The PDK used here is IHP SG13G2 with a modified .lib file: the timing, capacitance and power values were changed, while the .lef, .gds and wire RC files are unchanged. All results below are for the modified .lib, and differ from what the original PDK gives.

<file path="src/rtl/ccip_vc_line_limiter_pkg.sv">
// ccip_limiter_pkg: shared definitions for the CCI-P c0 per-VC line limiter.
//   MAX_REQ_LINES     largest line count a single c0 request can carry.
//   t_line_cnt        in-flight line counter type sized for the default budget.
//   cl_len_to_lines() converts the encoded cl_len field to a line count.
package ccip_limiter_pkg;

    localparam int MAX_REQ_LINES            = 4;
    localparam int DEFAULT_MAX_ACTIVE_LINES = 512;
    localparam int DEFAULT_CNT_W            = $clog2(DEFAULT_MAX_ACTIVE_LINES + 1);

    typedef logic [DEFAULT_CNT_W-1:0] t_line_cnt;

    // cl_len encodes lines minus one (0 = 1 line ... 3 = 4 lines).
    function automatic int unsigned cl_len_to_lines(input int unsigned cl_len);
        return cl_len + 32'd1;
    endfunction

endpackage

</file>
<file path="src/rtl/ccip_vc_line_limiter_if.sv">
// ccip_vc_line_limiter_if: one c0 read-request channel.
//   valid/ready handshake: a request transfers on a rising clock edge where
//   valid and ready are both high; while valid is high and the transfer has
//   not happened, the master holds vc and cl_len stable. ready may depend
//   combinationally on vc/cl_len.
//   master modport drives valid/vc/cl_len, slave modport drives ready.
interface ccip_vc_line_limiter_if #(
    parameter int VC_W     = 2,
    parameter int CL_LEN_W = 2
);
    logic                valid;
    logic                ready;
    logic [VC_W-1:0]     vc;
    logic [CL_LEN_W-1:0] cl_len;

    modport master (output valid, output vc, output cl_len, input ready);
    modport slave  (input valid, input vc, input cl_len, output ready);
endinterface

</file>
<file path="src/rtl/ccip_vc_line_limiter_counter.sv">
// ccip_vc_line_counter: in-flight line counter for one virtual channel.
//   inc_en/inc_lines  add inc_lines (request accepted on this VC).
//   dec_en            subtract one line (response returned on this VC).
//   count             current in-flight lines (registered).
//   blocked           registered: post-update count cannot absorb a
//                     worst-case request.
//   underflow         combinational: a decrement found nothing to remove.
module ccip_vc_line_counter
    import ccip_limiter_pkg::*;
#(
    parameter int CNT_W            = 10,
    parameter int MAX_ACTIVE_LINES = 512,
    parameter int INC_W            = 3
) (
    input  logic             clk,
    input  logic             reset_n,
    input  logic             inc_en,
    input  logic [INC_W-1:0] inc_lines,
    input  logic             dec_en,
    output logic [CNT_W-1:0] count,
    output logic             blocked,
    output logic             underflow
);

    logic [CNT_W-1:0] count_d, count_q;
    logic             blocked_d, blocked_q;
    logic [CNT_W:0]   sum;

    // Increment and decrement fold into one update so a same-cycle accept
    // and response never lose an event. A decrement only underflows when
    // nothing (including this cycle's increment) is in flight.
    always_comb begin
        sum       = {1'b0, count_q} + (inc_en ? (CNT_W+1)'(inc_lines) : '0);
        underflow = 1'b0;
        if (dec_en) begin
            if (sum == '0) begin
                underflow = 1'b1;
            end else begin
                sum = sum - (CNT_W+1)'(1);
            end
        end
        count_d   = sum[CNT_W-1:0];
        blocked_d = (int'(sum) + MAX_REQ_LINES) > MAX_ACTIVE_LINES;
    end

    always_ff @(posedge clk or negedge reset_n) begin
        if (!reset_n) begin
            count_q   <= '0;
            blocked_q <= 1'b0;
        end else begin
            count_q   <= count_d;
            blocked_q <= blocked_d;
        end
    end

    assign count   = count_q;
    assign blocked = blocked_q;

endmodule

</file>
<file path="src/rtl/ccip_vc_line_limiter.sv">
// ccip_vc_line_limiter: per-VC in-flight line budget on the CCI-P c0 path.
//   clk, reset_n      clock, asynchronous active-low reset.
//   in_req (slave)    upstream requests; ready only when the output register
//                     is free and the VC budget can absorb cl_len+1 lines.
//   out_req (master)  one-entry registered request stage towards the shim.
//   rsp_valid/rsp_vc  one returned line per cycle, tagged with its VC.
//   vc_active_lines   per-VC in-flight counts, VC0 at the LSBs.
//   vc_blocked        per-VC: count + 4 exceeds the budget (registered).
//   underflow_err     sticky: response on an empty or out-of-range VC.
// Optional: define CCIP_VC_LINE_LIMITER_STATS_EN to add vc_stall_cycles,
//   per-VC saturating 32-bit counts of cycles stalled by the budget.
module ccip_vc_line_limiter
    import ccip_limiter_pkg::*;
#(
    parameter int NUM_VCS          = 4,
    parameter int MAX_ACTIVE_LINES = 512,
    parameter int CL_LEN_W         = 2,
    parameter int CNT_W            = $clog2(MAX_ACTIVE_LINES + 1),
    parameter int VC_W             = (NUM_VCS > 1) ? $clog2(NUM_VCS) : 1
) (
    input  logic                       clk,
    input  logic                       reset_n,
    ccip_vc_line_limiter_if.slave      in_req,
    ccip_vc_line_limiter_if.master     out_req,
    input  logic                       rsp_valid,
    input  logic [VC_W-1:0]            rsp_vc,
    output logic [NUM_VCS*CNT_W-1:0]   vc_active_lines,
    output logic [NUM_VCS-1:0]         vc_blocked,
    output logic                       underflow_err
`ifdef CCIP_VC_LINE_LIMITER_STATS_EN
    ,
    output logic [NUM_VCS*32-1:0]      vc_stall_cycles
`endif
);

    localparam int INC_W = CL_LEN_W + 1;

    logic [CNT_W-1:0]    vc_count [NUM_VCS];
    logic [NUM_VCS-1:0]  vc_inc, vc_dec, vc_uf;
    logic [INC_W-1:0]    req_lines;
    logic [CNT_W-1:0]    sel_count;
    logic                req_in_range, rsp_in_range, budget_ok;
    logic                out_free, in_ready, accept;

    logic                out_valid_d, out_valid_q;
    logic [VC_W-1:0]     out_vc_d, out_vc_q;
    logic [CL_LEN_W-1:0] out_len_d, out_len_q;
    logic                underflow_err_d, underflow_err_q;

    always_comb begin
        req_lines    = INC_W'(cl_len_to_lines(32'(in_req.cl_len)));
        req_in_range = int'(in_req.vc) < NUM_VCS;
        rsp_in_range = int'(rsp_vc) < NUM_VCS;
        sel_count    = '0;
        for (int i = 0; i < NUM_VCS; i++) begin
            if (int'(in_req.vc) == i) sel_count = vc_count[i];
        end
        // One spare bit so count + lines never wraps at the budget edge.
        budget_ok = ({1'b0, sel_count} + (CNT_W+1)'(req_lines))
                    <= (CNT_W+1)'(MAX_ACTIVE_LINES);
        out_free  = !out_valid_q || out_req.ready;
        in_ready  = out_free && req_in_range && budget_ok;
        accept    = in_req.valid && in_ready;

        out_valid_d = out_valid_q;
        out_vc_d    = out_vc_q;
        out_len_d   = out_len_q;
        if (out_free) begin
            out_valid_d = accept;
            if (accept) begin
                out_vc_d  = in_req.vc;
                out_len_d = in_req.cl_len;
            end
        end

        vc_inc = '0;
        vc_dec = '0;
        for (int i = 0; i < NUM_VCS; i++) begin
            vc_inc[i] = accept && (int'(in_req.vc) == i);
            vc_dec[i] = rsp_valid && (int'(rsp_vc) == i);
        end
    end

    assign underflow_err_d = underflow_err_q || (|vc_uf) || (rsp_valid && !rsp_in_range);

    // Lines are charged at accept, so a request parked in the output
    // register already counts against its VC.
    for (genvar g = 0; g < NUM_VCS; g++) begin : g_vc
        ccip_vc_line_counter #(
            .CNT_W           (CNT_W),
            .MAX_ACTIVE_LINES(MAX_ACTIVE_LINES),
            .INC_W           (INC_W)
        ) u_counter (
            .clk      (clk),
            .reset_n  (reset_n),
            .inc_en   (vc_inc[g]),
            .inc_lines(req_lines),
            .dec_en   (vc_dec[g]),
            .count    (vc_count[g]),
            .blocked  (vc_blocked[g]),
            .underflow(vc_uf[g])
        );
        assign vc_active_lines[g*CNT_W +: CNT_W] = vc_count[g];
    end

    always_ff @(posedge clk or negedge reset_n) begin
        if (!reset_n) begin
            out_valid_q     <= 1'b0;
            out_vc_q        <= '0;
            out_len_q       <= '0;
            underflow_err_q <= 1'b0;
        end else begin
            out_valid_q     <= out_valid_d;
            out_vc_q        <= out_vc_d;
            out_len_q       <= out_len_d;
            underflow_err_q <= underflow_err_d;
        end
    end

    assign in_req.ready   = in_ready;
    assign out_req.valid  = out_valid_q;
    assign out_req.vc     = out_vc_q;
    assign out_req.cl_len = out_len_q;
    assign underflow_err  = underflow_err_q;

`ifdef CCIP_VC_LINE_LIMITER_STATS_EN
    logic [31:0] stall_d [NUM_VCS];
    logic [31:0] stall_q [NUM_VCS];

    // Only budget stalls count; a full output register is not charged.
    always_comb begin
        for (int i = 0; i < NUM_VCS; i++) begin
            stall_d[i] = stall_q[i];
            if (in_req.valid && req_in_range && !budget_ok && (int'(in_req.vc) == i)
                && (stall_q[i] != 32'hFFFF_FFFF)) begin
                stall_d[i] = stall_q[i] + 32'd1;
            end
        end
    end

    always_ff @(posedge clk or negedge reset_n) begin
        if (!reset_n) begin
            for (int i = 0; i < NUM_VCS; i++) stall_q[i] <= '0;
        end else begin
            for (int i = 0; i < NUM_VCS; i++) stall_q[i] <= stall_d[i];
        end
    end

    for (genvar s = 0; s < NUM_VCS; s++) begin : g_stall
        assign vc_stall_cycles[s*32 +: 32] = stall_q[s];
    end
`endif

endmodule

</file>
<file path="src/flat_wrapper.sv">
// flat-port wrapper written by rule: the top's interface ports become plain ports
module ccip_vc_line_limiter_flat import ccip_limiter_pkg::*;
#(
    parameter int NUM_VCS          = 4,
    parameter int MAX_ACTIVE_LINES = 512,
    parameter int CL_LEN_W         = 2,
    parameter int CNT_W            = $clog2(MAX_ACTIVE_LINES + 1),
    parameter int VC_W             = (NUM_VCS > 1) ? $clog2(NUM_VCS) : 1
)
  (clk, reset_n, rsp_valid, rsp_vc, vc_active_lines, vc_blocked, underflow_err, in_req_valid, in_req_vc, in_req_cl_len, in_req_ready, out_req_valid, out_req_vc, out_req_cl_len, out_req_ready);
  ccip_vc_line_limiter_if #(.VC_W(VC_W), .CL_LEN_W(CL_LEN_W)) in_req_i ();
  ccip_vc_line_limiter_if #(.VC_W(VC_W), .CL_LEN_W(CL_LEN_W)) out_req_i ();
  input  logic clk;
  input  logic reset_n;
  input  logic rsp_valid;
  input  logic [VC_W-1:0] rsp_vc;
  output logic [NUM_VCS*CNT_W-1:0] vc_active_lines;
  output logic [NUM_VCS-1:0] vc_blocked;
  output logic underflow_err;
  input wire logic [$bits(in_req_i.valid)-1:0] in_req_valid;
  input wire logic [$bits(in_req_i.vc)-1:0] in_req_vc;
  input wire logic [$bits(in_req_i.cl_len)-1:0] in_req_cl_len;
  output wire logic [$bits(in_req_i.ready)-1:0] in_req_ready;
  output wire logic [$bits(out_req_i.valid)-1:0] out_req_valid;
  output wire logic [$bits(out_req_i.vc)-1:0] out_req_vc;
  output wire logic [$bits(out_req_i.cl_len)-1:0] out_req_cl_len;
  input wire logic [$bits(out_req_i.ready)-1:0] out_req_ready;
  assign in_req_i.valid = in_req_valid;
  assign in_req_i.vc = in_req_vc;
  assign in_req_i.cl_len = in_req_cl_len;
  assign in_req_ready = in_req_i.ready;
  assign out_req_valid = out_req_i.valid;
  assign out_req_vc = out_req_i.vc;
  assign out_req_cl_len = out_req_i.cl_len;
  assign out_req_i.ready = out_req_ready;
  ccip_vc_line_limiter #(.NUM_VCS(NUM_VCS), .MAX_ACTIVE_LINES(MAX_ACTIVE_LINES), .CL_LEN_W(CL_LEN_W), .CNT_W(CNT_W), .VC_W(VC_W)) u_core (.clk(clk), .reset_n(reset_n), .in_req(in_req_i), .out_req(out_req_i), .rsp_valid(rsp_valid), .rsp_vc(rsp_vc), .vc_active_lines(vc_active_lines), .vc_blocked(vc_blocked), .underflow_err(underflow_err));
endmodule
</file>
<file path="config.mk">
export PLATFORM = ihp-sg13g2
export DESIGN_NAME = ccip_vc_line_limiter_flat
export DESIGN_NICKNAME = d
export VERILOG_FILES = /design/src/rtl/ccip_vc_line_limiter_pkg.sv /design/src/rtl/ccip_vc_line_limiter_if.sv /design/src/rtl/ccip_vc_line_limiter_counter.sv /design/src/rtl/ccip_vc_line_limiter.sv /design/src/flat_wrapper.sv
export SDC_FILE = /design/constraint.sdc
export NUM_CORES = 1
export LEC_CHECK = 0
export BUFFER_PORTS_ARGS = -buffer_cell sg13g2_buf_2
export CAP_MARGIN = 0
export CORE_MARGIN = 35
export CORE_UTILIZATION = 50
export CTS_CLUSTER_DIAMETER = 120
export DETAILED_ROUTE_END_ITERATION = 16
export GPL_ROUTABILITY_DRIVEN = 1
export LIB_FILES = /design/modified/sg13g2_stdcell_typ_1p20V_25C.lib
export PLACE_DENSITY = 0.7
export SYNTH_ARGS = -nofsm -noshare
export SYNTH_HDL_FRONTEND = slang
export SYNTH_SLANG_ARGS = --single-unit
</file>
<file path="constraint.sdc">
create_clock -name clk -period 11.5 [get_ports clk]
set_input_delay 1.725 -clock clk [delete_from_list [all_inputs] [get_ports clk]]
set_output_delay 1.725 -clock clk [all_outputs]
set_load 0.005 [all_outputs]
</file>
<file path="ihp-sg13g2_excerpts/config.mk">
# Some lines of ihp-sg13g2/config.mk
# The design's config.mk overrides what is set with ?=.
export DONT_USE_CELLS += \
sg13g2_lgcp_1 \
sg13g2_sighold \
sg13g2_slgcp_1 \
sg13g2_dfrbp_2
export CORE_MARGIN ?= 17.5
export PLACE_DENSITY ?= 0.65
export MIN_ROUTING_LAYER    ?= Metal2
export MAX_ROUTING_LAYER    ?= Metal5
</file>
<file path="ihp-sg13g2_excerpts/tech.lef">
# Some lines of ihp-sg13g2/lef/sg13g2_tech.lef
LAYER Metal1
  TYPE ROUTING ;
  DIRECTION HORIZONTAL ;
  PITCH 0.42 ;
  WIDTH 0.16 ;
END Metal1
LAYER Metal2
  TYPE ROUTING ;
  DIRECTION VERTICAL ;
  PITCH 0.48 ;
  WIDTH 0.20 ;
END Metal2
LAYER Metal3
  TYPE ROUTING ;
  DIRECTION HORIZONTAL ;
  PITCH 0.42 ;
  WIDTH 0.20 ;
END Metal3
LAYER Metal4
  TYPE ROUTING ;
  DIRECTION VERTICAL ;
  PITCH 0.48 ;
  WIDTH 0.20 ;
END Metal4
LAYER Metal5
  TYPE ROUTING ;
  DIRECTION HORIZONTAL ;
  PITCH 0.42 ;
  WIDTH 0.20 ;
END Metal5
# Some lines of ihp-sg13g2/lef/sg13g2_stdcell.lef
SITE CoreSite
  CLASS CORE ;
  SIZE 0.48 BY 3.78 ;
END CoreSite
</file>
<file path="ihp-sg13g2_excerpts/setRC.tcl">
# Some lines of ihp-sg13g2/setRC.tcl
# Resistance in kohm and capacitance in pF, per um of wire. Final timing uses extracted values instead.
set_layer_rc -layer Metal2 -resistance 2.53519E-03 -capacitance 1.69121E-04
set_layer_rc -layer Metal3 -resistance 1.54329E-03 -capacitance 1.82832E-04
set_layer_rc -layer Metal4 -resistance 6.31424E-04 -capacitance 1.66454E-04
set_layer_rc -layer Metal5 -resistance 6.84051E-04 -capacitance 8.57431E-05
set_wire_rc -signal -resistance 2.07259E-03 -capacitance 1.73072E-04
set_wire_rc -clock -resistance 2.48603E-03 -capacitance 1.44812E-04
</file>
<file path="ihp-sg13g2_excerpts/modified/cells.lib">
/* Modified .lib (not the original IHP SG13G2 values) */
/* An excerpt, not the whole library; the values are the modified ones that the flow read. Cells:
   for some kinds of gate, the type with the most total area after synthesis of run 1. Some cells of
   the worst setup path after layout of run 1 are included. Some of that path's arcs have their
   delay table, with only the index points near the path's slews and loads. Where several tables fit
   an arc's edges, the slowest sets its delay; tables that set no delay on this path are left out.
   Further tables are examples, with their first few index points only. Other cells, attributes and
   tables are omitted. */
/* /design/modified/sg13g2_stdcell_typ_1p20V_25C.lib (modified) */
library (sg13g2_stdcell_typ_1p20V_25C) {
  delay_model : table_lookup;
  capacitive_load_unit (1,pf);
  leakage_power_unit : "1pW";
  time_unit : "1ns";
  voltage_unit : "1V";
  nom_voltage : 1.2;
  power_lut_template (POWER_7x7ds1) {
    variable_1 : input_transition_time;
    variable_2 : total_output_net_capacitance;
  }
  lu_table_template (TIMING_DELAY_7x7ds1) {
    variable_1 : input_net_transition;
    variable_2 : total_output_net_capacitance;
  }
  power_lut_template (passive_POWER_7x1ds1) {
    variable_1 : input_transition_time;
  }
  cell (sg13g2_a21oi_1) {
    area : 9.072;
    cell_leakage_power : 156.833;
    pin (Y) {
      direction : "output";
      function : "!((A1*A2)+B1)";
    }
    pin (A1) {
      direction : "input";
      capacitance : 0.00355643;
    }
    pin (A2) {
      direction : "input";
      capacitance : 0.0035984;
    }
    pin (B1) {
      direction : "input";
      capacitance : 0.00339638;
    }
  }
  cell (sg13g2_a221oi_1) {
    area : 14.5152;
    pin (Y) {
      direction : "output";
      function : "!((A1*A2)+(B1*B2)+C1)";
      timing () {
        related_pin : "C1";
        timing_sense : negative_unate;
        timing_type : combinational;
        when : "(!A1 * !A2 * B1 * !B2)";
        cell_rise (TIMING_DELAY_7x7ds1) {
          index_1 ("0.174, 0.3294");
          index_2 ("0.001, 0.0234, 0.039");
          values ( \
            "0.212026, 0.566959, 0.788496", \
            "0.266164, 0.686269, 0.918528" \
          );
        }
      }
    }
    pin (A1) {
      direction : "input";
      capacitance : 0.00350053;
    }
    pin (A2) {
      direction : "input";
      capacitance : 0.00354291;
    }
    pin (B1) {
      direction : "input";
      capacitance : 0.00345095;
    }
    pin (B2) {
      direction : "input";
      capacitance : 0.0035643;
    }
    pin (C1) {
      direction : "input";
      capacitance : 0.00336996;
    }
  }
  cell (sg13g2_and2_1) {
    area : 9.072;
    cell_leakage_power : 247.698;
    pin (X) {
      direction : "output";
      function : "(A*B)";
      timing () {
        related_pin : "B";
        timing_sense : positive_unate;
        timing_type : combinational;
        cell_rise (TIMING_DELAY_7x7ds1) {
          index_1 ("0.174, 0.3294, 0.6408");
          index_2 ("0.001, 0.0234");
          values ( \
            "0.133917, 0.211122", \
            "0.167058, 0.247014", \
            "0.212436, 0.300825" \
          );
        }
      }
    }
    pin (A) {
      direction : "input";
      capacitance : 0.00259341;
    }
    pin (B) {
      direction : "input";
      capacitance : 0.00258684;
    }
  }
  cell (sg13g2_buf_1) {
    area : 7.2576;
    cell_leakage_power : 155.547;
    pin (X) {
      direction : "output";
      function : "A";
      timing () {
        related_pin : "A";
        timing_sense : positive_unate;
        timing_type : combinational;
        cell_rise (TIMING_DELAY_7x7ds1) {
          index_1 ("0.0186, 0.0966, 0.174, 0.3294, 0.6408");
          index_2 ("0.001, 0.0234, 0.039, 0.0648");
          values ( \
            "0.0864796, 0.200648, 0.27647, 0.401625", \
            "0.144375, 0.259657, 0.335602, 0.460561", \
            "0.180591, 0.297155, 0.372957, 0.498125", \
            "0.23126, 0.352705, 0.428364, 0.552967", \
            "0.299377, 0.433274, 0.508284, 0.632728" \
          );
        }
      }
    }
    pin (A) {
      direction : "input";
      capacitance : 0.00237656;
    }
  }
  cell (sg13g2_dfrbpq_1) {
    area : 48.9888;
    cell_leakage_power : 1005.72;
    pin (Q) {
      direction : "output";
      function : "IQ";
      timing () {
        related_pin : "CLK";
        timing_sense : non_unate;
        timing_type : rising_edge;
        cell_rise (TIMING_DELAY_7x7ds1) {
          index_1 ("0.0186, 0.0966");
          index_2 ("0.001, 0.0234, 0.039");
          values ( \
            "0.179759, 0.254789, 0.304603", \
            "0.222965, 0.298657, 0.348604" \
          );
        }
      }
    }
    pin (CLK) {
      direction : "input";
      capacitance : 0.00285277;
      internal_power () {
        rise_power (passive_POWER_7x1ds1) {
          index_1 ("0.0186, 0.0966");
          values ( \
            "0.0123724, 0.0119398" \
          );
        }
      }
    }
    pin (D) {
      direction : "input";
      capacitance : 0.00146221;
    }
    pin (RESET_B) {
      direction : "input";
      capacitance : 0.00523926;
    }
    ff (IQ,IQN) {
      clear : "RESET_B'";
      clocked_on : "CLK";
      next_state : "D";
    }
  }
  cell (sg13g2_inv_1) {
    area : 5.4432;
    cell_leakage_power : 88.8345;
    pin (Y) {
      direction : "output";
      function : "!(A)";
      timing () {
        related_pin : "A";
        timing_sense : negative_unate;
        timing_type : combinational;
        cell_rise (TIMING_DELAY_7x7ds1) {
          index_1 ("0.0186, 0.0966, 0.174");
          index_2 ("0.001, 0.0234, 0.039");
          values ( \
            "0.0246776, 0.101876, 0.153764", \
            "0.0478001, 0.152855, 0.20681", \
            "0.0593512, 0.193236, 0.253484" \
          );
        }
      }
    }
    pin (A) {
      direction : "input";
      capacitance : 0.00381371;
    }
  }
  cell (sg13g2_mux2_1) {
    area : 18.144;
    cell_leakage_power : 541.946;
    pin (X) {
      direction : "output";
      function : "(!S*A0)+(S*A1)";
    }
    pin (A0) {
      direction : "input";
      capacitance : 0.00272494;
    }
    pin (A1) {
      direction : "input";
      capacitance : 0.00282692;
    }
    pin (S) {
      direction : "input";
      capacitance : 0.0049493;
    }
  }
  cell (sg13g2_mux4_1) {
    area : 38.1024;
    pin (X) {
      direction : "output";
      function : "(A0*(!S0*!S1))+(A1*(S0*!S1))+(A2*(!S0*S1))+(A3*(S0*S1))";
      timing () {
        related_pin : "S0";
        timing_sense : negative_unate;
        timing_type : combinational;
        when : "(A2 * !A3 * S1)";
        cell_fall (TIMING_DELAY_7x7ds1) {
          index_1 ("0.174, 0.3294");
          index_2 ("0.001, 0.0234");
          values ( \
            "0.298638, 0.39146", \
            "0.341375, 0.433978" \
          );
        }
      }
    }
    pin (A0) {
      direction : "input";
      capacitance : 0.00272675;
    }
    pin (A1) {
      direction : "input";
      capacitance : 0.00270455;
    }
    pin (A2) {
      direction : "input";
      capacitance : 0.00272543;
    }
    pin (A3) {
      direction : "input";
      capacitance : 0.00278595;
    }
    pin (S0) {
      direction : "input";
      capacitance : 0.0080838;
    }
    pin (S1) {
      direction : "input";
      capacitance : 0.00491769;
    }
  }
  cell (sg13g2_nand2_1) {
    area : 7.2576;
    cell_leakage_power : 130.805;
    pin (Y) {
      direction : "output";
      function : "!(A*B)";
      timing () {
        related_pin : "A";
        timing_sense : negative_unate;
        timing_type : combinational;
        cell_rise (TIMING_DELAY_7x7ds1) {
          index_1 ("0.0186, 0.0966");
          index_2 ("0.001, 0.0234, 0.039");
          values ( \
            "0.0386206, 0.147663, 0.221163", \
            "0.0742995, 0.220172, 0.296295" \
          );
        }
      }
    }
    pin (A) {
      direction : "input";
      capacitance : 0.00277049;
    }
    pin (B) {
      direction : "input";
      capacitance : 0.002859;
    }
  }
  cell (sg13g2_nor2_1) {
    area : 7.2576;
    cell_leakage_power : 110.288;
    pin (Y) {
      direction : "output";
      function : "!(A+B)";
      timing () {
        related_pin : "B";
        timing_sense : negative_unate;
        timing_type : combinational;
        cell_rise (TIMING_DELAY_7x7ds1) {
          index_1 ("0.0186, 0.0966");
          index_2 ("0.001, 0.0234");
          values ( \
            "0.0542289, 0.256863", \
            "0.089227, 0.310878" \
          );
        }
      }
      internal_power () {
        related_pin : "B";
        rise_power (POWER_7x7ds1) {
          index_1 ("0.0186, 0.0966, 0.174");
          index_2 ("0.001, 0.0234");
          values ( \
            "0.00188939, 0.00224278", \
            "0.00181883, 0.00202853", \
            "0.00194916, 0.00200982" \
          );
        }
      }
    }
    pin (A) {
      direction : "input";
      capacitance : 0.00343597;
    }
    pin (B) {
      direction : "input";
      capacitance : 0.00329854;
    }
  }
  cell (sg13g2_o21ai_1) {
    area : 9.072;
    cell_leakage_power : 210.222;
    pin (Y) {
      direction : "output";
      function : "!((A1+A2)*B1)";
      timing () {
        related_pin : "A1";
        timing_sense : negative_unate;
        timing_type : combinational;
        cell_fall (TIMING_DELAY_7x7ds1) {
          index_1 ("0.174, 0.3294");
          index_2 ("0.001, 0.0234");
          values ( \
            "0.0943803, 0.216613", \
            "0.117044, 0.267276" \
          );
        }
      }
      internal_power () {
        related_pin : "B1";
        rise_power (POWER_7x7ds1) {
          index_1 ("0.0186, 0.0966");
          index_2 ("0.001, 0.0234");
          values ( \
            "0.00238207, 0.00310443", \
            "0.00216635, 0.00277245" \
          );
        }
      }
    }
    pin (A1) {
      direction : "input";
      capacitance : 0.00364127;
    }
    pin (A2) {
      direction : "input";
      capacitance : 0.00360785;
    }
    pin (B1) {
      direction : "input";
      capacitance : 0.0034664;
    }
  }
  cell (sg13g2_or4_1) {
    area : 14.5152;
    cell_leakage_power : 184.922;
    pin (X) {
      direction : "output";
      function : "(A+B+C+D)";
      timing () {
        related_pin : "A";
        timing_sense : positive_unate;
        timing_type : combinational;
        cell_rise (TIMING_DELAY_7x7ds1) {
          index_1 ("0.0186, 0.0966, 0.174");
          index_2 ("0.001, 0.0234, 0.039");
          values ( \
            "0.0776825, 0.15777, 0.208582", \
            "0.127224, 0.207136, 0.257966", \
            "0.161459, 0.24279, 0.293435" \
          );
        }
      }
    }
    pin (A) {
      direction : "input";
      capacitance : 0.00328657;
    }
    pin (B) {
      direction : "input";
      capacitance : 0.00317138;
    }
    pin (C) {
      direction : "input";
      capacitance : 0.00312978;
    }
    pin (D) {
      direction : "input";
      capacitance : 0.00302551;
    }
  }
  cell (sg13g2_xnor2_1) {
    area : 14.5152;
    cell_leakage_power : 372.005;
    pin (Y) {
      direction : "output";
      function : "!(A^B)";
      timing () {
        related_pin : "A";
        timing_sense : non_unate;
        timing_type : combinational;
        cell_rise (TIMING_DELAY_7x7ds1) {
          index_1 ("0.0186, 0.0966");
          index_2 ("0.001, 0.0234");
          values ( \
            "0.0614676, 0.210649", \
            "0.0925897, 0.246999" \
          );
        }
      }
    }
    pin (A) {
      direction : "input";
      capacitance : 0.00567801;
    }
    pin (B) {
      direction : "input";
      capacitance : 0.00513919;
    }
  }
}
</file>
The following results are with the modified .lib, not the original.
* Yosys cells after proc, flatten, opt, wreduce, memory -nomap -nowiden
Cells that the tools add are included.
** Storage, ports and cells
- Latch bits :: 0
- RAM bits :: 0
- Memories kept :: 0
- Register bits after elaboration :: 50
- Word-level logic and storage cells :: 82
- ROM bits :: 0
** Cells by class
- Equality and inequality tests :: 6
- Add/subtract/negate cells :: 14
- Reductions and logical operators :: 21
- Bitwise gates (word level) :: 0
- Div/mod/pow operators :: 0
- Multipliers :: 0
- Shift operators :: 0
- $lt $le $gt $ge :: 5
- Muxes and demuxes :: 24
** Operators with widths (number)
- $mux W11 :: 8
- $add A11 B3 Y12 const B :: 4
- $gt A12 B10 Y1 const B :: 4
- $add A10 B11 Y11 :: 4
- $logic_not A11 Y1 :: 4
- $sub A11 B1 Y11 const B :: 4
- $mux W10 :: 4
- $mux W3 :: 4
- $add A10 B3 Y11 :: 1
- $le A11 B10 Y1 const B :: 1
- $logic_and A1 B1 Y1 :: 10
- $eq A2 B2 Y1 const B :: 4
- $mux W1 :: 8
- $eq A2 B1 Y1 const B :: 2
- $logic_not A2 Y1 :: 2
- $reduce_or A4 Y1 :: 1
- $add A2 B1 Y3 const B :: 1
- $logic_or A1 B1 Y1 :: 2
- $reduce_and A2 Y1 :: 1
- $logic_not A1 Y1 :: 1

* Depth between registers and ports, before layout
Gate-level depths: netlist of run 1.
- Depth after elaboration :: 17
- Depth in mapped cells :: 18

* By module
Synthesis of run 1 repeated with hierarchy kept, for this count alone.
** Second synthesis, totals
- Cells, all modules :: 770
- Area, all modules :: 10076.6 um^2
** Modules (own cells, without submodules)
- ccip_vc_line_counter :: seq. area each 538.9 um^2, instances 4, cells each 178, area each 2287.8 um^2
- ccip_vc_line_limiter :: seq. area each 293.9 um^2, instances 1, cells each 58, area each 925.3 um^2

* Worst setup path before layout of run 1
Ideal clock, no wire load.
- Path kind :: input to output
- Start :: in in_req_vc[0]
- End :: out in_req_ready
- Data required time :: 9.775 ns
- Stages :: 12
- Path slack :: 5.888 ns
- Arrival :: 3.887 ns
- Cell sequence :: buf_8 -> buf_8 -> mux4_1 -> nor2b_2 -> a21oi_1 -> a21o_1 -> buf_4 -> a221oi_1 -> buf_2 -> buf_8 -> buf_2 -> and2_1
** Between the ends
- Cells in the longest elaborated chain, start to end :: 8
** RTL lines
- start, declared :: line flat_wrapper.sv:21 : input wire logic [$bits(in_req_i.vc)-1:0] in_req_vc;
- $logic_not A2 Y1 :: line ccip_vc_line_limiter.sv:56 : if (int'(in_req.vc) == i) sel_count = vc_count[i];
- $mux W10 (3 in a row) :: line ccip_vc_line_limiter.sv:56
- $mux W10 * :: line ccip_vc_line_limiter.sv:56
- $add A10 B3 Y11 * :: line ccip_vc_line_limiter.sv:59 : budget_ok = ({1'b0, sel_count} + (CNT_W+1)'(req_lines))
- $le A11 B10 Y1 * :: line ccip_vc_line_limiter.sv:60 : <= (CNT_W+1)'(MAX_ACTIVE_LINES);
- $logic_and A1 B1 Y1 * :: line ccip_vc_line_limiter.sv:62 : in_ready = out_free && req_in_range && budget_ok;
- end, declared :: line flat_wrapper.sv:23 : output wire logic [$bits(in_req_i.ready)-1:0] in_req_ready;
Every way passes the cells marked *; elsewhere a longest branch is shown, timed or not.

* Worst setup path in the final report of run 1
- Start :: in in_req_vc[1]
- End :: out in_req_ready
Same word-level chain as after synthesis.

* Cells and area after synthesis of run 1, for the excerpt's cell types
** Instances and area
- dfrbpq_1 :: number 50, area 2449.4 um^2
- o21ai_1 :: number 58, area 526.2 um^2
- nor2_1 :: number 63, area 457.2 um^2
- nand2_1 :: number 58, area 420.9 um^2
- xnor2_1 :: number 27, area 391.9 um^2
- mux2_1 :: number 17, area 308.4 um^2
- a21oi_1 :: number 30, area 272.2 um^2
- mux4_1 :: number 7, area 266.7 um^2
- buf_1 :: number 35, area 254.0 um^2
- and2_1 :: number 22, area 199.6 um^2
- inv_1 :: number 25, area 136.1 um^2
- a221oi_1 :: number 8, area 116.1 um^2
- or4_1 :: number 7, area 101.6 um^2
- other types (23) :: number 226, area 2532.3 um^2
- all cells :: number 633, area 8432.7 um^2

* Cell delays on the worst setup path of the routed design of run 1
Loads are pin plus wire capacitance. Wire resistance can move a delay away from a plain table lookup.
** Launch
- Path kind :: input to output
- Arrival at the input port :: 1.7250 ns
** Arc by arc
- buf_2 :: timing arc A to X, transitions rise to rise, input wire delay 0.0001 ns, input slew 0.0002 ns, load 0.0416 pF, cell delay 0.1895 ns
- buf_1 :: timing arc A to X, transitions rise to rise, input wire delay 0.0010 ns, input slew 0.1620 ns, load 0.0425 pF, cell delay 0.3840 ns
- buf_1 :: timing arc A to X, transitions rise to rise, input wire delay 0.0005 ns, input slew 0.3106 ns, load 0.0404 pF, cell delay 0.4279 ns
- mux4_1 :: timing arc S0 to X, transitions rise to fall, input wire delay 0.0006 ns, input slew 0.2964 ns, load 0.0114 pF, cell delay 0.3753 ns
- nor2_1 :: timing arc B to Y, transitions fall to rise, input wire delay 0.0001 ns, input slew 0.0813 ns, load 0.0130 pF, cell delay 0.1986 ns
- o21ai_1 :: timing arc A1 to Y, transitions rise to fall, input wire delay 0.0001 ns, input slew 0.1997 ns, load 0.0084 pF, cell delay 0.1398 ns
- a21o_1 :: timing arc A1 to X, transitions fall to fall, input wire delay 0.0001 ns, input slew 0.0888 ns, load 0.0417 pF, cell delay 0.4363 ns
- a221oi_1 :: timing arc C1 to Y, transitions fall to rise, input wire delay 0.0002 ns, input slew 0.2700 ns, load 0.0147 pF, cell delay 0.4864 ns
- buf_1 :: timing arc A to X, transitions rise to rise, input wire delay 0.0000 ns, input slew 0.4856 ns, load 0.0335 pF, cell delay 0.4413 ns
- buf_1 :: timing arc A to X, transitions rise to rise, input wire delay 0.0005 ns, input slew 0.2511 ns, load 0.0336 pF, cell delay 0.3740 ns
- and2_1 :: timing arc B to X, transitions rise to rise, input wire delay 0.0008 ns, input slew 0.2498 ns, load 0.0038 pF, cell delay 0.1598 ns
- buf_2 :: timing arc A to X, transitions rise to rise, input wire delay 0.0000 ns, input slew 0.0391 ns, load 0.0101 pF, cell delay 0.1389 ns
** End of the path
- Arrival :: 5.4809 ns
- Data required time :: 9.7750 ns
- Path slack :: 4.2941 ns

The following results are with the modified .lib, not the original.
==> results of run 1 <==
## per-layer routing
metal | vias to the layer above | wire length [microns] | global-route usage [%]
Metal5 | - | 9 | 0
Metal2 | 2283 | 9910 | 16.5
Metal1 | 2383 | - | -
Metal4 | 2 | 910 | 0
Metal3 | 182 | 9290 | 11.1
## registers in the layout, indices dropped and copies added (netlist names)
register	count
u_core.g_vc.u_counter.blocked	4
u_core.out_req.vc	2
u_core.g_vc.u_counter.count	40
u_core.out_req.valid	1
u_core.underflow_err	1
u_core.out_req.cl_len	2
## per-stage QoR
step                setup WS (ps)  util (%)  power [mW]  cell area (sq um)  hold WS, ps
detailed placement           4180      54.0       0.769               8720          348
global route                 4060      55.1       0.916               8910          396
finish                       4290      55.1       0.860               8910          368
floorplan                    5890         -       0.650               8430          338
CTS                          4360      55.1       0.864               8910          377
global placement             4560      54.0       0.760               8720          343
## worst min-delay path: stages, from the launching register on
cell      delay [ps]
dfrbpq_1         230
nand2_1           60
o21ai_1           40
## area by class of cell
type | count | area, sq um
Clock buffer | 15 | 185
Fill cell | 970 | 7260
Inverter | 25 | 136
Multi-Input combinational cell | 497 | 5260
Sequential cell | 50 | 2450
Timing Repair Buffer | 106 | 880
## cell usage after synthesis, types with 14 or more instances
| cell | n |
|---|---|
| xnor2_1 | 27 |
| nand4_1 | 22 |
| mux2_1 | 17 |
| a21o_1 | 14 |
| nand2_1 | 58 |
| inv_1 | 25 |
| and2_1 | 22 |
| a21oi_1 | 30 |
| buf_1 | 35 |
| nor2_1 | 63 |
| nand3_1 | 26 |
| nor2b_1 | 14 |
| buf_2 | 16 |
| a22oi_1 | 17 |
| o21ai_1 | 58 |
| dfrbpq_1 | 50 |
| nor3_1 | 25 |
## where the power goes
part	internal (mW)	switching, mW	total (mW)
Combinational	0.158	0.197	0.355
Clock	0.0546	0.0423	0.0976
Sequential	0.350	0.0574	0.407
Total	0.562	0.296	0.860
## worst paths after layout
kind	cells past startpoint	from	to	slack, ps
max	12	in_req_vc[1]	in_req_ready	4290
min	2	u_core.out_req.cl_len[1]$_DFFE_PN0P_	u_core.out_req.cl_len[1]$_DFFE_PN0P_	370
max reg2reg	13	u_core.g_vc[0].u_counter.count[3]$_DFF_PN0_	u_core.g_vc[1].u_counter.blocked$_DFF_PN0_	6300
min reg2reg	2	u_core.out_req.cl_len[1]$_DFFE_PN0P_	u_core.out_req.cl_len[1]$_DFFE_PN0P_	370
max in group asynchronous	6	reset_n	u_core.g_vc[0].u_counter.count[7]$_DFF_PN0_	7470
min in group asynchronous	1	reset_n	u_core.g_vc[1].u_counter.count[2]$_DFF_PN0_	1660
## kinds of logic (layout without fill, tap and decap cells)
kind of cell / after synthesis / in the layout / synth area share, %
multiplexers: 24 / 24 / 6.82
flip-flops: 50 / 50 / 29.0
XOR/XNOR: 36 / 36 / 6.20
buffers and inverters: 86 / 146 / 8.61
AO/OA/AOI/OAI: 129 / 129 / 15.5
AND/OR/NAND/NOR: 308 / 308 / 33.8
==> flow_metrics.py, run 1 <==
metrics = {
    "status": {
        "status": "complete, no violations",
    },
    "layout": {
        "layout_commonest_cell": "buf_2",
        "most-common-layout-cells": "buf_2, nor2_1, o21ai_1, nand2_1, dfrbpq_1",
        "layout-drive-gt1-share_pct": 12.4,
        "final_nets": 700,
        "area_growth_pct": 5.64,
        "layout.cells.non_filler": 693,
        "diodes": 0,
    },
    "clocking": {
        "cts_buffers": 9,
        "cts_root_buf": "buf_4",
        "cts_tree": "built",
        "postCtsHoldBufs": 0,
        "ctsResizeCount": 0,
        "clk_pin_slew_ps": 90,
        "cts_setup_buffers": 0,
        "clkSinkCount": 50,
        "cts_buffer_depth": 2,
        "clkLatencyLatePin_ps": 460,
        "htreeDepth": 3,
    },
    "global_routing": {
        "grt_pass1_vias": 4719,
        "grt_max_degree": 9,
        "grt.total_usage_pct": 6.74,
        "antenna_found_initial": 0,
        "overflow": 0,
        "grt_first_pass_wirelength_microns": 31400,
    },
    "die": {
        "dieArea_sq_um": 39900,
        "die_w_microns": 200,
        "num_tap_cells": 0,
        "core_area_sq_um": 16200,
        "initial_utilization_pct": 52.2,
        "die-height_microns": 200,
        "floorplan.rows": 33,
        "io_pins": 62,
    },
    "setup_path": {
        "crit_slowest_cell": "a221oi_1",
        "path_max_fanout": 8,
        "cpPeakStageDelay_ps": 490,
        "end_kind": "output port",
        "cp-start-kind": "input pin",
        "cp_num_buf_inv": 6,
        "cp.arrival_ps": 5480,
        "crit_chain": "buf_2 -> buf_1 -> buf_1 -> mux4_1 -> nor2_1 -> o21ai_1 -> a21o_1 -> a221oi_1 -> buf_1 -> buf_1 -> and2_1 -> buf_2",
        "crit_top_cell": "buf_1",
        "cp_top_family": "buffers and inverters",
        "critPathKind": "in2out",
        "crit_required_ps": 9780,
    },
    "yosys": {
        "yosysWarnings": 1,
        "ys.flop_type": "dfrbpq_1",
        "avgSynthCellArea_sq_um": 13.3,
        "ys_seq_elements": 50,
        "syn_area_sq_um": 8430,
        "synth_top_area_cell": "dfrbpq_1",
        "syn-num-nets": 644,
        "ys_seq_area_share_pct": 29.0,
        "post_synth_num_cell_types": 36,
        "synthTopCellsByArea": "dfrbpq_1, o21ai_1, nor2_1, nand2_1, xnor2_1",
        "netlist_instances": 633,
        "synth_top_area_share_pct": 29.0,
    },
    "timing": {
        "skew_ps": 15.4,
        "setup_viol": 0,
        "maxSlewHeadroom_pct": 71.4,
        "min_period_ps": 7210,
        "slew_violations": 0,
        "drv_fanout": 0,
        "tightestPinTransition_ps": 718,
        "rsz0062_at_grt": "no",
        "tns_ps": 0,
        "hold_viol_final": 0,
        "max_freq_mhz": 139,
        "fin_crit_sh_pct": 62.7,
    },
    "place": {
        "io_buffers": 61,
        "gp_routability_congestion": 0.520,
        "placedCellCount": 678,
        "dp_hpwl_microns": 16400,
    },
    "detailed_routing": {
        "post-route-drc-count": 0,
        "via_per_inst": 7.00,
        "first_pass_iters": 4,
        "wirelength_microns": 20100,
        "wl_per_cell_microns": 29.0,
        "drt_first_iter_violations": 305,
        "ant_nets": 0,
        "vias": 4850,
    },
    "worst_hold_path": {
        "hold_path.class": "reg2reg",
    },
    "flow_run": {
        "maxCapViolations": 0,
    },
    "power": {
        "ir_worst_vdd_uv": 1240,
        "power.leakage_nw": 786,
        "powerDensity_nw_per_um2": 96.5,
    },
}
No activity file was read; power rests on OpenSTA's default activity.
==> inputs of run 2 (changes only) <==
clock period = 7.5 ns   (was 11.5 ns; I/O delays follow)
The following results are with the modified .lib, not the original.
==> flow_metrics.py, run 2 (same netlist as run 1, synthesis figures left out) <==
metrics = {
    "setup_path": {
        "critPathKind": "in2reg",
        "r2r_slack_ps": 2390,
        "startpoint": "in_req_vc[0]",
        "r2r_end": "u_core.g_vc[1].u_counter.blocked$_DFF_PN0_",
        "r2r-start": "u_core.g_vc[0].u_counter.count[4]$_DFF_PN0_",
        "cp-start-kind": "input pin",
        "crit_required_ps": 7830,
        "cp_num_buf_inv": 4,
        "end_kind": "register",
        "worstSetupPathDepth": 15,
        "crit_top_cell": "buf_1",
        "cp_top_family": "compound AO/OA/AOI/OAI gates",
        "cp.arrival_ps": 6340,
        "path_max_fanout": 8,
        "cpPeakStageDelay_ps": 630,
        "crit_end": "u_core.g_vc[1].u_counter.blocked$_DFF_PN0_",
        "r2r_cells": 13,
        "crit_chain": "buf_2 -> buf_1 -> mux4_1 -> nor2b_2 -> a21oi_1 -> a21o_1 -> a221oi_1 -> buf_1 -> buf_1 -> a21oi_1 -> nor3_2 -> nand4_1 -> nand3b_1 -> nand4_1 -> o21ai_1",
        "crit_slowest_cell": "a221oi_1",
    },
    "layout": {
        "final_nets": 702,
        "layout-drive-gt1-share_pct": 12.4,
        "fin_area_sq_um": 8920,
        "most-common-layout-cells": "buf_2, nor2_1, o21ai_1, nand2_1, dfrbpq_1",
        "seqCellArea_sq_um": 2450,
        "area_growth_pct": 5.81,
        "multiInputGateArea_sq_um": 5260,
        "layout_commonest_cell": "buf_2",
        "largest_reg_flops": 40,
        "diodes": 0,
        "fill_cells": 937,
    },
    "timing": {
        "drv_fanout": 0,
        "min_period_ps": 6010,
        "rsz0062_at_grt": "no",
        "tns_ps": 0,
        "maxSlewHeadroom_pct": 69.5,
        "hold_viol_final": 0,
        "fin_crit_sh_pct": 80.2,
        "slew_violations": 0,
        "skew_ps": 33.4,
        "max_freq_mhz": 166,
        "tightestPinTransition_ps": 765,
        "setup_viol": 0,
    },
    "clocking": {
        "cts_buffers": 9,
        "clkSinkCount": 50,
        "htreeDepth": 3,
        "cts_setup_buffers": 0,
        "ctsResizeCount": 0,
        "clkLatencyLatePin_ps": 500,
        "cts_root_buf": "buf_4",
        "cts_tree": "built",
        "postCtsHoldBufs": 0,
        "clk_pin_slew_ps": 90,
        "cts_buffer_depth": 2,
    },
    "detailed_routing": {
        "wl_per_cell_microns": 28.6,
        "first_pass_iters": 5,
        "wirelength_microns": 19900,
        "via_per_inst": 6.85,
        "drt_first_iter_violations": 331,
        "ant_nets": 0,
        "vias": 4760,
        "post-route-drc-count": 0,
    },
    "place": {
        "place_area_sq_um": 8740,
        "dp_hpwl_microns": 16200,
        "gp_routability_congestion": 0.520,
        "io_buffers": 61,
    },
    "global_routing": {
        "grt_first_pass_wirelength_microns": 30400,
        "overflow": 0,
        "grt_pass1_vias": 4650,
        "grt.total_usage_pct": 6.54,
        "grt_max_degree": 9,
        "antenna_found_initial": 0,
    },
    "power": {
        "powerDensity_nw_per_um2": 148,
        "ir_worst_vdd_uv": 1530,
        "power.leakage_nw": 799,
    },
    "flow_run": {
        "maxCapViolations": 0,
    },
    "die": {
        "io_pins": 62,
        "dieArea_sq_um": 39900,
        "die_w_microns": 200,
        "core_area_sq_um": 16200,
        "floorplan.rows": 33,
        "num_tap_cells": 0,
        "initial_utilization_pct": 52.2,
        "die-height_microns": 200,
    },
    "worst_hold_path": {
        "hp-start": "u_core.out_req.cl_len[0]$_DFFE_PN0P_",
        "hold_path.class": "reg2reg",
    },
    "status": {
        "status": "complete, no violations",
    },
}
[run 2: cell count changes in the layout (fill, tap and decap cells not counted)]
| cell | change |
|---|---|
| buf_1 | +2 |
[run 2: power breakdown]
group	switching, mW	total [mW]	internal (mW)
logic	0.298	0.541	0.243
clock network	0.0694	0.154	0.0839
registers	0.0883	0.624	0.536
[run 2: routing by layer]
metal / vias up / wire length, microns / track usage, %
Metal1: 2384 / - / -
Metal2: 2246 / 9670 / 15.5
Metal3: 130 / 9370 / 11.1
Metal4: 0 / 862 / 0
Metal5: - / 0 / 0
[run 2: how the worst min path moves through the flow]
| stage | slack [ps] | cells past startpoint | end |
|---|---|---|---|
| 6_report | 380 | 2 | u_core.out_req.cl_len[0]$_DFFE_PN0P_ |
| 4_1_cts | 390 | 2 | u_core.out_req.cl_len[0]$_DFFE_PN0P_ |
| 3_3_place_gp | 340 | 2 | u_core.out_req.cl_len[0]$_DFFE_PN0P_ |
| 5_1_grt | 410 | 1 | u_core.out_req.vc[0]$_DFFE_PN0P_ |
| 2_1_floorplan | 340 | 2 | u_core.out_req.cl_len[0]$_DFFE_PN0P_ |
| 3_5_place_dp | 360 | 2 | u_core.out_req.cl_len[0]$_DFFE_PN0P_ |
[run 2: through the flow]
| stage | utilization, % | setup WS, ps | hold WS (ps) | instances | power [mW] |
|---|---|---|---|---|---|
| after floorplan | - | 2790 | 338 | 633 | 0.997 |
| final | 55.2 | 1490 | 385 | 695 | 1.32 |
| after detailed placement | 54.1 | 1080 | 359 | 680 | 1.18 |
| after global routing | 55.2 | 1110 | 411 | 695 | 1.40 |
| after CTS | 55.2 | 1590 | 388 | 695 | 1.33 |
| after global placement | 54.1 | 1360 | 341 | 680 | 1.17 |
[run 2: layout make-up]
cell class / instances / area share, %
Clock buffer: 15 / 2.07
Sequential cell: 50 / 27.5
Timing Repair Buffer: 108 / 10.0
Multi-Input combinational cell: 497 / 58.9
Inverter: 25 / 1.53
[run 2: tightest hold or removal path: stages, from the launching register on]
cell and delay [ps]:
dfrbpq_1 240, nand2_1 70, o21ai_1 50
==> inputs of run 3 (changes only) <==
clock period = 6.2 ns   (was 7.5 ns; I/O delays follow)
The following results are with the modified .lib, not the original.
==> flow_metrics.py, run 3 (same netlist as run 1, synthesis figures left out) <==
metrics = {
    "status": {
        "status": "complete, no violations",
    },
    "clocking": {
        "ctsResizeCount": 0,
        "cts_buffer_depth": 2,
        "clk_pin_slew_ps": 100,
        "clkLatencyLatePin_ps": 470,
        "postCtsHoldBufs": 0,
        "cts_setup_buffers": 0,
        "cts_tree": "built",
        "htreeDepth": 3,
        "cts_root_buf": "buf_4",
        "cts_buffers": 9,
        "clkSinkCount": 50,
    },
    "detailed_routing": {
        "wl_per_cell_microns": 29.4,
        "ant_nets": 0,
        "post-route-drc-count": 0,
        "first_pass_iters": 5,
        "drt_first_iter_violations": 429,
        "via_per_inst": 6.99,
        "vias": 4853,
        "wirelength_microns": 20400,
    },
    "timing": {
        "hold_ws_ps": 379,
        "setup_viol": 0,
        "drv_fanout": 0,
        "hold_viol_final": 0,
        "fin_crit_sh_pct": 90.4,
        "tightestPinTransition_ps": 792,
        "maxSlewHeadroom_pct": 68.4,
        "min_period_ps": 5600,
        "skew_ps": 26.3,
        "tns_ps": 0,
        "rsz0062_at_grt": "no",
        "max_freq_mhz": 178,
        "slew_violations": 0,
    },
    "global_routing": {
        "antenna_found_initial": 0,
        "grt.total_usage_pct": 6.76,
        "overflow": 0,
        "grt_first_pass_wirelength_microns": 31600,
        "grt_max_degree": 9,
        "grt_pass1_vias": 4749,
    },
    "layout": {
        "most-common-layout-cells": "buf_2, nor2_1, o21ai_1, nand2_1, dfrbpq_1",
        "seqCellArea_sq_um": 2450,
        "layout-drive-gt1-share_pct": 12.7,
        "final_nets": 701,
        "area_growth_pct": 5.77,
        "diodes": 0,
        "largest_reg_flops": 40,
        "fill_cells": 958,
        "layout_commonest_cell": "buf_2",
        "multiInputGateArea_sq_um": 5260,
    },
    "setup_path": {
        "cp-start-kind": "input pin",
        "path_max_fanout": 8,
        "cp.arrival_ps": 5910,
        "critPathKind": "in2reg",
        "crit_required_ps": 6510,
        "end_kind": "register",
    },
    "die": {
        "dieArea_sq_um": 39900,
        "die-height_microns": 200,
        "num_tap_cells": 0,
        "initial_utilization_pct": 52.2,
        "die_w_microns": 200,
        "floorplan.rows": 33,
        "io_pins": 62,
        "core_area_sq_um": 16200,
    },
    "place": {
        "dp_hpwl_microns": 16300,
        "io_buffers": 61,
        "gp_routability_congestion": 0.520,
    },
    "power": {
        "ir_worst_vdd_uv": 4950,
        "power.leakage_nw": 792,
        "powerDensity_nw_per_um2": 179,
    },
    "worst_hold_path": {
        "hold_path.class": "reg2reg",
    },
    "flow_run": {
        "maxCapViolations": 0,
    },
}
[run 3: path summary, 6_finish.rpt]
check | start | endpoint | slack, ps | cells past startpoint
max | in_req_vc[1] | u_core.g_vc[1].u_counter.blocked$_DFF_PN0_ | 600 | 15
min | u_core.out_req.cl_len[0]$_DFFE_PN0P_ | u_core.out_req.cl_len[0]$_DFFE_PN0P_ | 380 | 2
max reg2reg | u_core.g_vc[0].u_counter.count[3]$_DFF_PN0_ | u_core.g_vc[1].u_counter.blocked$_DFF_PN0_ | 1030 | 12
min reg2reg | u_core.out_req.cl_len[0]$_DFFE_PN0P_ | u_core.out_req.cl_len[0]$_DFFE_PN0P_ | 380 | 2
max in group asynchronous | reset_n | u_core.g_vc[3].u_counter.count[4]$_DFF_PN0_ | 3950 | 4
min in group asynchronous | reset_n | u_core.g_vc[1].u_counter.blocked$_DFF_PN0_ | 750 | 1
[run 3: layout make-up]
type                            instances  share of cell area [%]
Multi-Input combinational cell        497                    59.0
Sequential cell                        50                    27.5
Timing Repair Buffer                  107                    9.99
Clock buffer                           15                    2.07
Inverter                               25                    1.53
[run 3: per-layer routing]
layer	vias up	wire, microns	track usage (%)
Metal1	2379	-	-
Metal2	2253	9580	16.2
Metal3	221	9490	11.1
Metal4	0	1330	0.210
Metal5	-	0	0
[run 3: report_power, final]
group          switching (mW)  internal [mW]
Clock                  0.0827          0.101
Combinational           0.360          0.292
Sequential              0.111          0.648
[run 3: metrics by stage]
step                total power, mW  cells  worst slack [ps]  utilization [%]  area, sq um
finish                         1.60    694               596             55.2         8920
global route                   1.70    694              61.0             55.2         8920
CTS                            1.60    694               683             55.2         8920
detailed placement             1.42    679               208             54.0         8730
global placement               1.41    679               571             54.0         8730
floorplan                      1.21    633              1690                -         8430
[run 3: worst max-delay path, cell delays in order]
cell and delay (ps):
buf_2 170, buf_1 380, buf_1 280, mux4_1 220
nor2_1 130, o21ai_1 100, a21o_1 430, a221oi_1 680
buf_1 510, a221oi_1 410, nor3_2 410, nand4_1 580
nand3b_1 270, nand4_1 290, o21ai_1 140
